File: config.mk
export PLATFORM = asap7
export DESIGN_NAME = uart_rx
export DESIGN_NICKNAME = d
export VERILOG_FILES = /design/src/rtl/uart_rx.sv
export SDC_FILE = /design/constraint.sdc
export NUM_CORES = 1
export LEC_CHECK = 0
export BUFFER_PORTS_ARGS = -buffer_cell BUFx2_ASAP7_75t_R
export CAP_MARGIN = 20
export CORE_MARGIN = 2
export CORE_UTILIZATION = 35
export CORNER = WC
export DETAILED_ROUTE_END_ITERATION = 10
export GPL_TIMING_DRIVEN = 0
export SLEW_MARGIN = 30
export SYNTH_ARGS = -nofsm -noshare
export SYNTH_HDL_FRONTEND = slang
export SYNTH_SLANG_ARGS = --single-unit
File: constraint.sdc
# times in ps, capacitances in fF
create_clock -name clk -period 395 [get_ports clk]
set_input_delay 79 -clock clk [delete_from_list [all_inputs] [get_ports clk]]
set_output_delay 79 -clock clk [all_outputs]
set_load 5 [all_outputs]
File: src/rtl/uart_rx.sv
// uart_rx -- oversampling asynchronous serial receiver with a valid/ready output.
//
// Frame format: one start bit (0), DATA_WIDTH payload bits sent LSB first,
// one stop bit (1). No parity. The line idles high.
//
// Ports:
//   clk        in   1           single clock, all logic on its rising edge
//   reset      in   1           synchronous active-high reset
//   ena        in   1           receiver enable; low aborts any frame in flight
//   rxd        in   1           asynchronous serial line, idle high
//   rx_data    out  DATA_WIDTH  last accepted payload
//   rx_valid   out  1           rx_data holds a frame not yet consumed
//   rx_ready   in   1           consumer takes rx_data this cycle
//   frame_err  out  1           one-cycle pulse when a stop bit samples low
//   overrun    out  1           one-cycle pulse when a good frame is dropped
//                               because the previous one was still unconsumed
//
// Timing: after the start edge is seen on the synchronized line, the start
// bit is re-checked HALF_PULSE_WIDTH cycles later (its middle). Every later
// sample is PULSE_WIDTH cycles after the previous one, so all samples land
// near bit centres. The baud counter restarts at each sample point, so the
// only timing error is the integer truncation of PULSE_WIDTH.

module uart_rx #(
   parameter int DATA_WIDTH = 8,
   parameter int BAUD_RATE  = 115_200,
   parameter int CLK_FREQ   = 50_000_000
) (
   input  logic                  clk,
   input  logic                  reset,
   input  logic                  ena,
   input  logic                  rxd,
   output logic [DATA_WIDTH-1:0] rx_data,
   output logic                  rx_valid,
   input  logic                  rx_ready,
   output logic                  frame_err,
   output logic                  overrun
);

   localparam int PULSE_WIDTH      = CLK_FREQ / BAUD_RATE;
   localparam int HALF_PULSE_WIDTH = PULSE_WIDTH / 2;
   localparam int CNT_W            = (PULSE_WIDTH > 1) ? $clog2(PULSE_WIDTH) : 1;
   localparam int IDX_W            = (DATA_WIDTH > 1) ? $clog2(DATA_WIDTH) : 1;

   // Terminal counts: a count of N cycles ends when the counter shows N-1.
   localparam logic [CNT_W-1:0] PULSE_LAST = CNT_W'(PULSE_WIDTH - 1);
   localparam logic [CNT_W-1:0] HALF_LAST  =
      CNT_W'((HALF_PULSE_WIDTH > 0) ? (HALF_PULSE_WIDTH - 1) : 0);
   localparam logic [IDX_W-1:0] IDX_LAST   = IDX_W'(DATA_WIDTH - 1);

   localparam logic [CNT_W-1:0]      CNT_ZERO  = {CNT_W{1'b0}};
   localparam logic [CNT_W-1:0]      CNT_ONE   = CNT_W'(1);
   localparam logic [IDX_W-1:0]      IDX_ZERO  = {IDX_W{1'b0}};
   localparam logic [IDX_W-1:0]      IDX_ONE   = IDX_W'(1);
   localparam logic [DATA_WIDTH-1:0] DATA_ZERO = {DATA_WIDTH{1'b0}};

   typedef enum logic [1:0] {
      IDLE  = 2'd0,
      START = 2'd1,
      DATA  = 2'd2,
      STOP  = 2'd3
   } state_t;

   state_t                state_q,     state_d;
   logic [CNT_W-1:0]      cnt_q,       cnt_d;
   logic [IDX_W-1:0]      idx_q,       idx_d;
   logic [DATA_WIDTH-1:0] shift_q,     shift_d;
   logic [DATA_WIDTH-1:0] rx_data_q,   rx_data_d;
   logic                  rx_valid_q,  rx_valid_d;
   logic                  frame_err_q, frame_err_d;
   logic                  overrun_q,   overrun_d;
   logic                  meta_q,      meta_d;
   logic                  rxs_q,       rxs_d;

   // New bit on top, payload one place down: built wide so it also works for DATA_WIDTH == 1.
   logic [DATA_WIDTH:0]   shift_in_s;
   // rx_valid after the consumer handshake alone, before any new frame lands.
   logic                  hs_valid_s;

   assign shift_in_s = {rxs_q, shift_q};

   assign rx_data   = rx_data_q;
   assign rx_valid  = rx_valid_q;
   assign frame_err = frame_err_q;
   assign overrun   = overrun_q;

   // Next-state logic: synchronizer, bit-timing FSM, output register and handshake.
   always_comb begin
      state_d     = state_q;
      cnt_d       = cnt_q;
      idx_d       = idx_q;
      shift_d     = shift_q;
      rx_data_d   = rx_data_q;
      frame_err_d = 1'b0;
      overrun_d   = 1'b0;
      meta_d      = rxd;
      rxs_d       = meta_q;

      // A ready with nothing valid is harmless: it only clears a set flag.
      if (rx_valid_q && rx_ready) begin
         hs_valid_s = 1'b0;
      end else begin
         hs_valid_s = rx_valid_q;
      end
      rx_valid_d = hs_valid_s;

      case (state_q)
         IDLE: begin
            cnt_d = CNT_ZERO;
            if (!rxs_q && ena) begin
               state_d = START;
            end else begin
               state_d = IDLE;
            end
         end

         START: begin
            if (cnt_q == HALF_LAST) begin
               cnt_d = CNT_ZERO;
               idx_d = IDX_ZERO;
               // Still low at mid-bit: a real start bit. High: a glitch, ignore it.
               if (!rxs_q) begin
                  state_d = DATA;
               end else begin
                  state_d = IDLE;
               end
            end else begin
               cnt_d = cnt_q + CNT_ONE;
            end
         end

         DATA: begin
            if (cnt_q == PULSE_LAST) begin
               cnt_d   = CNT_ZERO;
               shift_d = shift_in_s[DATA_WIDTH:1];
               if (idx_q == IDX_LAST) begin
                  state_d = STOP;
               end else begin
                  idx_d = idx_q + IDX_ONE;
               end
            end else begin
               cnt_d = cnt_q + CNT_ONE;
            end
         end

         STOP: begin
            if (cnt_q == PULSE_LAST) begin
               // Back to IDLE at mid-stop-bit so a back-to-back start edge is not missed.
               cnt_d   = CNT_ZERO;
               state_d = IDLE;
               if (rxs_q) begin
                  // A frame being consumed this very cycle frees the slot for the new one.
                  if (!rx_valid_q || rx_ready) begin
                     rx_data_d  = shift_q;
                     rx_valid_d = 1'b1;
                  end else begin
                     overrun_d = 1'b1;
                  end
               end else begin
                  frame_err_d = 1'b1;
               end
            end else begin
               cnt_d = cnt_q + CNT_ONE;
            end
         end

         default: begin
            state_d = IDLE;
            cnt_d   = CNT_ZERO;
         end
      endcase

      // Disable wins over everything the FSM decided: silent abort, handshake untouched.
      if (!ena) begin
         state_d     = IDLE;
         cnt_d       = CNT_ZERO;
         rx_data_d   = rx_data_q;
         rx_valid_d  = hs_valid_s;
         frame_err_d = 1'b0;
         overrun_d   = 1'b0;
      end else begin
         state_d = state_d;
      end
   end

   // State and output registers with synchronous reset; synchronizer resets to the idle level.
   always_ff @(posedge clk) begin
      if (reset) begin
         state_q     <= IDLE;
         cnt_q       <= CNT_ZERO;
         idx_q       <= IDX_ZERO;
         shift_q     <= DATA_ZERO;
         rx_data_q   <= DATA_ZERO;
         rx_valid_q  <= 1'b0;
         frame_err_q <= 1'b0;
         overrun_q   <= 1'b0;
         meta_q      <= 1'b1;
         rxs_q       <= 1'b1;
      end else begin
         state_q     <= state_d;
         cnt_q       <= cnt_d;
         idx_q       <= idx_d;
         shift_q     <= shift_d;
         rx_data_q   <= rx_data_d;
         rx_valid_q  <= rx_valid_d;
         frame_err_q <= frame_err_d;
         overrun_q   <= overrun_d;
         meta_q      <= meta_d;
         rxs_q       <= rxs_d;
      end
   end

endmodule

==> results.json, run 1 <==
{
  "status": "complete, but fails checks",
  "violations": "setup timing",
  "cts_tree": "built",
  "fin_hold_ws_ps": 18.9,
  "r2r_start": "cnt_q[0]",
  "r2r_setup_slack_ps": -6,
  "gr-total-overflow": 0,
  "syn_area_per_cell_um2": 0.122,
  "row_count": 30,
  "reg2reg_depth": 6,
  "critical_path.max_fanout": 5,
  "grt_max_degree": 12,
  "p_leak_nw": 445,
  "core_region_area_um2": 66.9,
  "tightestPinTransition_ps": 95.3,
  "r2r_end": "idx_q[1]",
  "drtAntennaViolNets": 0,
  "setup_viol": 1,
  "place_area_um2": 27.9,
  "share_comb_of_total_power": 0.022,
  "hold_violations": 0,
  "clk_latency_ps": 78,
  "ios": 16,
  "die-area_um2": 153,
  "fin_nets": 232,
  "slew_headroom": 0.702,
  "post-route-util": 0.440,
  "startpoint": "cnt_q[0]",
  "clock_path_buffers": 2,
  "layout_common_cells": "37 x BUFx2, 35 x DFFHQNx1, 34 x INVx1",
  "post_drt_wl_per_cell_um": 1.44,
  "grt_usage": 0.0339,
  "grt_first_pass_wirelength_um": 662,
  "cts-root-buf": "BUFx2",
  "p_int_mw": 0.106,
  "routed_wl_um": 416,
  "fin_crit_sh": 1.01,
  "synth_top_area_frac": 0.417,
  "critPathCapture": "idx_q[1]",
  "wl_m2_um": 164,
  "drtPass1Iterations": 3,
  "worst-endpoint-required_ps": 457,
  "drive_gt1_frac": 0.425,
  "crit_path_start_kind": "register",
  "synthTopCellsByArea": "DFFHQNx1 42%, OA211x2 9.1%, NAND2x1 7.9%",
  "synth_cells": 200,
  "hold_class": "primary input to register",
  "finClkSkew_ps": 7.69,
  "drt_iter0_drc": 28,
  "slew_viol_final": 0,
  "area_delta_synth_final_pct": 20.4,
  "place_congestion": 0.517,
  "layout_commonest_cell": "BUFx2",
  "clock-sinks": 35,
  "clockPowerShare": 0.376,
  "sw_frac_of_total": 0.222,
  "hpwl_um": 285,
  "netlist-cell-type-count": 29,
  "ctsHoldBuffers": 0,
  "die_w_um": 12.4,
  "ys_seq_area_frac": 0.417,
  "syn_area_um2": 24.5,
  "yosys_warnings": 1,
  "start_util": 0.366,
  "path_class": "register to register",
  "route.detailed.drc": 0,
  "clk_pin_slew_ps": 54,
  "crit_path_end_kind": "register",
  "grt_pass1_vias": 1541,
  "via_per_inst": 5.73,
  "numCtsBuffers": 5,
  "syn-num-nets": 205,
  "synth_area_leader_cell": "DFFHQNx1",
  "route.m3.wl_um": 208,
  "rsz0062_at_grt": "true",
  "fill_cells": 331,
  "port_buffers": 15,
  "ys_ff_latch": 35,
  "p_seq_frac": 0.602,
  "wl_m4_um": 27,
  "vias": 1651,
  "htreeDepth": 2,
  "switchingPower_mw": 0.0305,
  "worst_slack_ps": -5.89,
  "worst_ep_arrival_time_ps": 463,
  "die_height_um": 12.4,
  "insertedDiodeCount": 0,
  "fin_area_um2": 29.5,
  "fmax_mhz": 2490,
  "p_per_area_mw_per_mm2": 4650,
  "period_minus_slack_ps": 401,
  "max_cap_violations": 0,
  "ir_drop_mv": 1.43
}
[kinds of logic (layout without fill, tap and decap cells)]
kind of cell | count (synthesis) | count (layout) | share of synthesized area
xor+xnor | 3 | 3 | 0.0197
flops | 35 | 35 | 0.417
compound gates | 33 | 34 | 0.159
simple gates | 68 | 68 | 0.255
buf+inv | 61 | 88 | 0.149
[layout make-up]
cell class / count / area, µm² / area share
multi-input combinational: 105 / 10.9 / 0.370
sequential: 35 / 10.2 / 0.347
timing repair buffer: 38 / 3.25 / 0.110
tap: 60 / 1.75 / 0.0594
inverter: 35 / 1.55 / 0.0525
buffer: 7 / 1.04 / 0.0351
clock buffer: 7 / 0.685 / 0.0233
clock inverter: 1 / 0.0729 / 0.00248
[how the worst min path moves through the flow]
stage | startpoint | depth (start not counted) | slack [ps] | endpoint
floorplan | meta_q | 1 | 67 | rxs_q
global placement | meta_q | 1 | 68 | rxs_q
detailed placement | meta_q | 1 | 70 | rxs_q
CTS | reset | 2 | 17 | rx_valid
global route | reset | 2 | 14 | rx_valid
finish | reset | 2 | 19 | rx_valid
[sequential cells by signal, summed over array words and instances, names as in the netlist]
| signal | cells |
|---|---|
| rx_valid | 1 |
| rx_data | 8 |
| shift_q | 8 |
| frame_err | 1 |
| rxs_q | 1 |
| meta_q | 1 |
| idx_q | 3 |
| overrun | 1 |
| state_q | 2 |
| cnt_q | 9 |
[worst max-delay path: stages, from the launching register on]
cell,delay (ps)
DFFHQNx1,115
OR2x2,47
OR5x1,72
OR3x1,62
BUFx3,35
NAND2x1,16
AO32x1,37
[Yosys cell counts]
master,instances
INVx1,34
AND2x2,7
AND4x1,1
OA21x2,4
OR4x1,2
INVx2,1
NAND2x1,22
XNOR2x2,1
OA22x2,1
AO21x1,3
OR3x1,8
BUFx3,5
NOR3x1,1
NOR2x1,5
OA211x2,19
OA31x2,1
AO32x1,2
AND5x1,3
XOR2x2,2
BUFx2,18
OAI21x1,2
DFFHQNx1,35
BUFx4f,2
OR4x2,1
AOI211x1,1
OR2x2,5
OR5x1,2
BUFx5,1
AND3x1,11
[through the flow]
| step | power [mW] | std cells | setup slack (ps) | setup TNS [ps] |
|---|---|---|---|---|
| 6_report | 0.137 | 288 | -5.89 | -5.89 |
| 5_1_grt | 0.140 | 288 | -14.4 | -18.4 |
| 4_1_cts | 0.137 | 287 | -10.3 | -27.9 |
| 3_5_place_dp | 0.0891 | 275 | -40.0 | -419 |
| 3_3_place_gp | 0.0891 | 275 | -40.7 | -344 |
| 2_1_floorplan | 0.0879 | 200 | -20.1 | -37.5 |
[power by group through the flow]
stage	clock (mW)	combinational, mW	sequential, mW
6_report	0.0515	0.00302	0.0825
2_1_floorplan	0	0.00180	0.0861
3_5_place_dp	0	0.00295	0.0861
3_3_place_gp	0	0.00292	0.0861
4_1_cts	0.0518	0.00303	0.0825
5_1_grt	0.0544	0.00318	0.0826
[timing repair]
action | 4_1_cts | 5_1_grt
gates cloned | 2 | 0
endpoints found under the setup margin | 28 | 13
resized for setup | 3 | 5
endpoints found under the hold margin | 0 | 0
pin swaps | 12 | 14
setup buffers | 16 | 6
[routing by layer]
layer / global-route usage / vias up / part of all wire
M7: 0 / - / 0
M6: 0 / 0 / 0
M5: 0.0147 / 0 / 0.038
M4: 0.0139 / 17 / 0.065
M3: 0.0690 / 71 / 0.50
M2: 0.0679 / 866 / 0.39
M1: - / 697 / -
Note: power is estimated with default switching activity, not from simulation.
==> run 2, diff against run 1 <==
- CTS_BUF_LIST: default -> BUFx8_ASAP7_75t_R
- GPL_TIMING_DRIVEN: 0 -> default
==> run 2 against run 1 <==
The run still ends with setup timing unresolved. Core utilization shrank 2.2 points. Fmax grew 1.3%. Via count shrank 3.9%. Die area is the same. Critical path type unchanged. Critical endpoint unchanged.
==> results.json, run 2 (synthesis results as in run 1) <==
{
  "crit_path_end_kind": "register",
  "max_cap_violations": 0,
  "cp_num_buf_inv": 0,
  "slew_viol_final": 0,
  "critPathMaxStageDelay_ps": 104,
  "worst_slack_ps": -0.565,
  "status": "complete, but fails checks",
  "fin_nets": 220,
  "p_leak_nw": 373,
  "layout_commonest_cell": "DFFHQNx1",
  "die_w_um": 12.4,
  "hold_violations": 0,
  "post-route-util": 0.419,
  "finClkSkew_ps": 2.80,
  "largest_register_ffs": 9,
  "critical-path-top-delay-family": "simple AND/OR/NAND/NOR gates",
  "violations": "setup timing",
  "grt_max_degree": 21,
  "drive_gt1_frac": 0.391,
  "htreeDepth": 2,
  "fin_crit_sh": 1.00,
  "grt_first_pass_wirelength_um": 619,
  "crit_chain": "OR2x2 > OR5x1 > OR3x1 > AO32x1 > AO32x1",
  "route.detailed.drc": 0,
  "place_congestion": 0.506,
  "insertedDiodeCount": 0,
  "numCtsBuffers": 5,
  "hp-start": "reset",
  "drt_iter0_drc": 73,
  "via_per_inst": 5.77,
  "die_height_um": 12.4,
  "slowest_stage": "DFFHQNx1",
  "hold_class": "primary input to register",
  "critical_path.max_fanout": 5,
  "clk_latency_ps": 67,
  "crit_path_start_kind": "register",
  "top_register": "cnt_q",
  "period_minus_slack_ps": 396,
  "routed_wl_um": 380,
  "rsz0062_at_grt": "true",
  "area_delta_synth_final_pct": 14.5,
  "setup_tns_ps": -0.565,
  "worst_ep_arrival_time_ps": 456,
  "post_drt_wl_per_cell_um": 1.38,
  "clock_path_buffers": 2,
  "die-area_um2": 153,
  "setup_viol": 1,
  "vias": 1587,
  "drtAntennaViolNets": 0,
  "tightestPinTransition_ps": 90.7,
  "grt_pass1_vias": 1450,
  "cts_tree": "built",
  "ios": 16,
  "grt_usage": 0.0316,
  "power_mw": 0.155,
  "p_per_area_mw_per_mm2": 5520,
  "row_count": 30,
  "r2r_start": "cnt_q[0]",
  "layout_common_cells": "35 x DFFHQNx1, 34 x INVx1, 31 x BUFx2",
  "fill_cells": 334,
  "fin_hold_ws_ps": 40.3,
  "worst-endpoint-required_ps": 456,
  "cts_resized": 0,
  "path_class": "register to register",
  "fmax_mhz": 2530,
  "port_buffers": 15,
  "cts-root-buf": "BUFx8",
  "cpMostUsedCell": "AO32x1",
  "start_util": 0.366,
  "startpoint": "cnt_q[0]",
  "slew_headroom": 0.717,
  "clock-sinks": 35,
  "hpwl_um": 273,
  "drtPass1Iterations": 4,
  "clk_pin_slew_ps": 21,
  "core_region_area_um2": 66.9,
  "ir_drop_mv": 1.48,
  "gr-total-overflow": 0
}
==> run 2: area by class of cell <==
type                    instances  area, µm²  area share
flip-flops and latches         35       10.2       0.364
multi-input cells             105       10.9       0.389
repair buffers                 33       2.49      0.0890
inverters                      35       1.55      0.0552
clock inverters                 1     0.0583     0.00208
well taps                      60       1.75      0.0625
clock buffers                   6       1.05      0.0375
==> run 2: path summary, 6_finish.rpt <==
check / endpoint / slack (ps) / depth (start not counted)
max: idx_q[1] / -0.6 / 5
min: rx_valid / 40 / 2
max reg2reg: idx_q[1] / -0.6 / 5
min reg2reg: rxs_q / 65 / 1
==> run 2: metal layers <==
metal  GRT usage  wire, µm
M5        0.0156        16
M4        0.0144        24
M7             0         0
M3        0.0575       175
M6             0         0
M2        0.0678       163
==> run 2: what timing repair did <==
| item | CTS | global route |
|---|---|---|
| setup endpoints to repair | 5 | 6 |
| cloned | 0 | 1 |
| hold buffers | 0 | 0 |
| pin swaps | 1 | 2 |
| setup buffers | 1 | 0 |
==> run 2: through the flow <==
stage / instances / cell area, µm² / setup WS [ps]
floorplan: 200 / 25.1 / -20.1
global placement: 266 / 26.7 / 3.03
detailed placement: 266 / 26.7 / 0.0628
CTS: 274 / 27.9 / 1.40
global route: 275 / 28.0 / -6.31
finish: 275 / 28.0 / -0.565
==> run 2: power breakdown <==
part | switching, mW | internal (mW) | leakage, nW
sequential | 0.000168 | 0.0830 | 89.2
clock | 0.0277 | 0.0408 | 20.5
combinational | 0.00161 | 0.00111 | 263
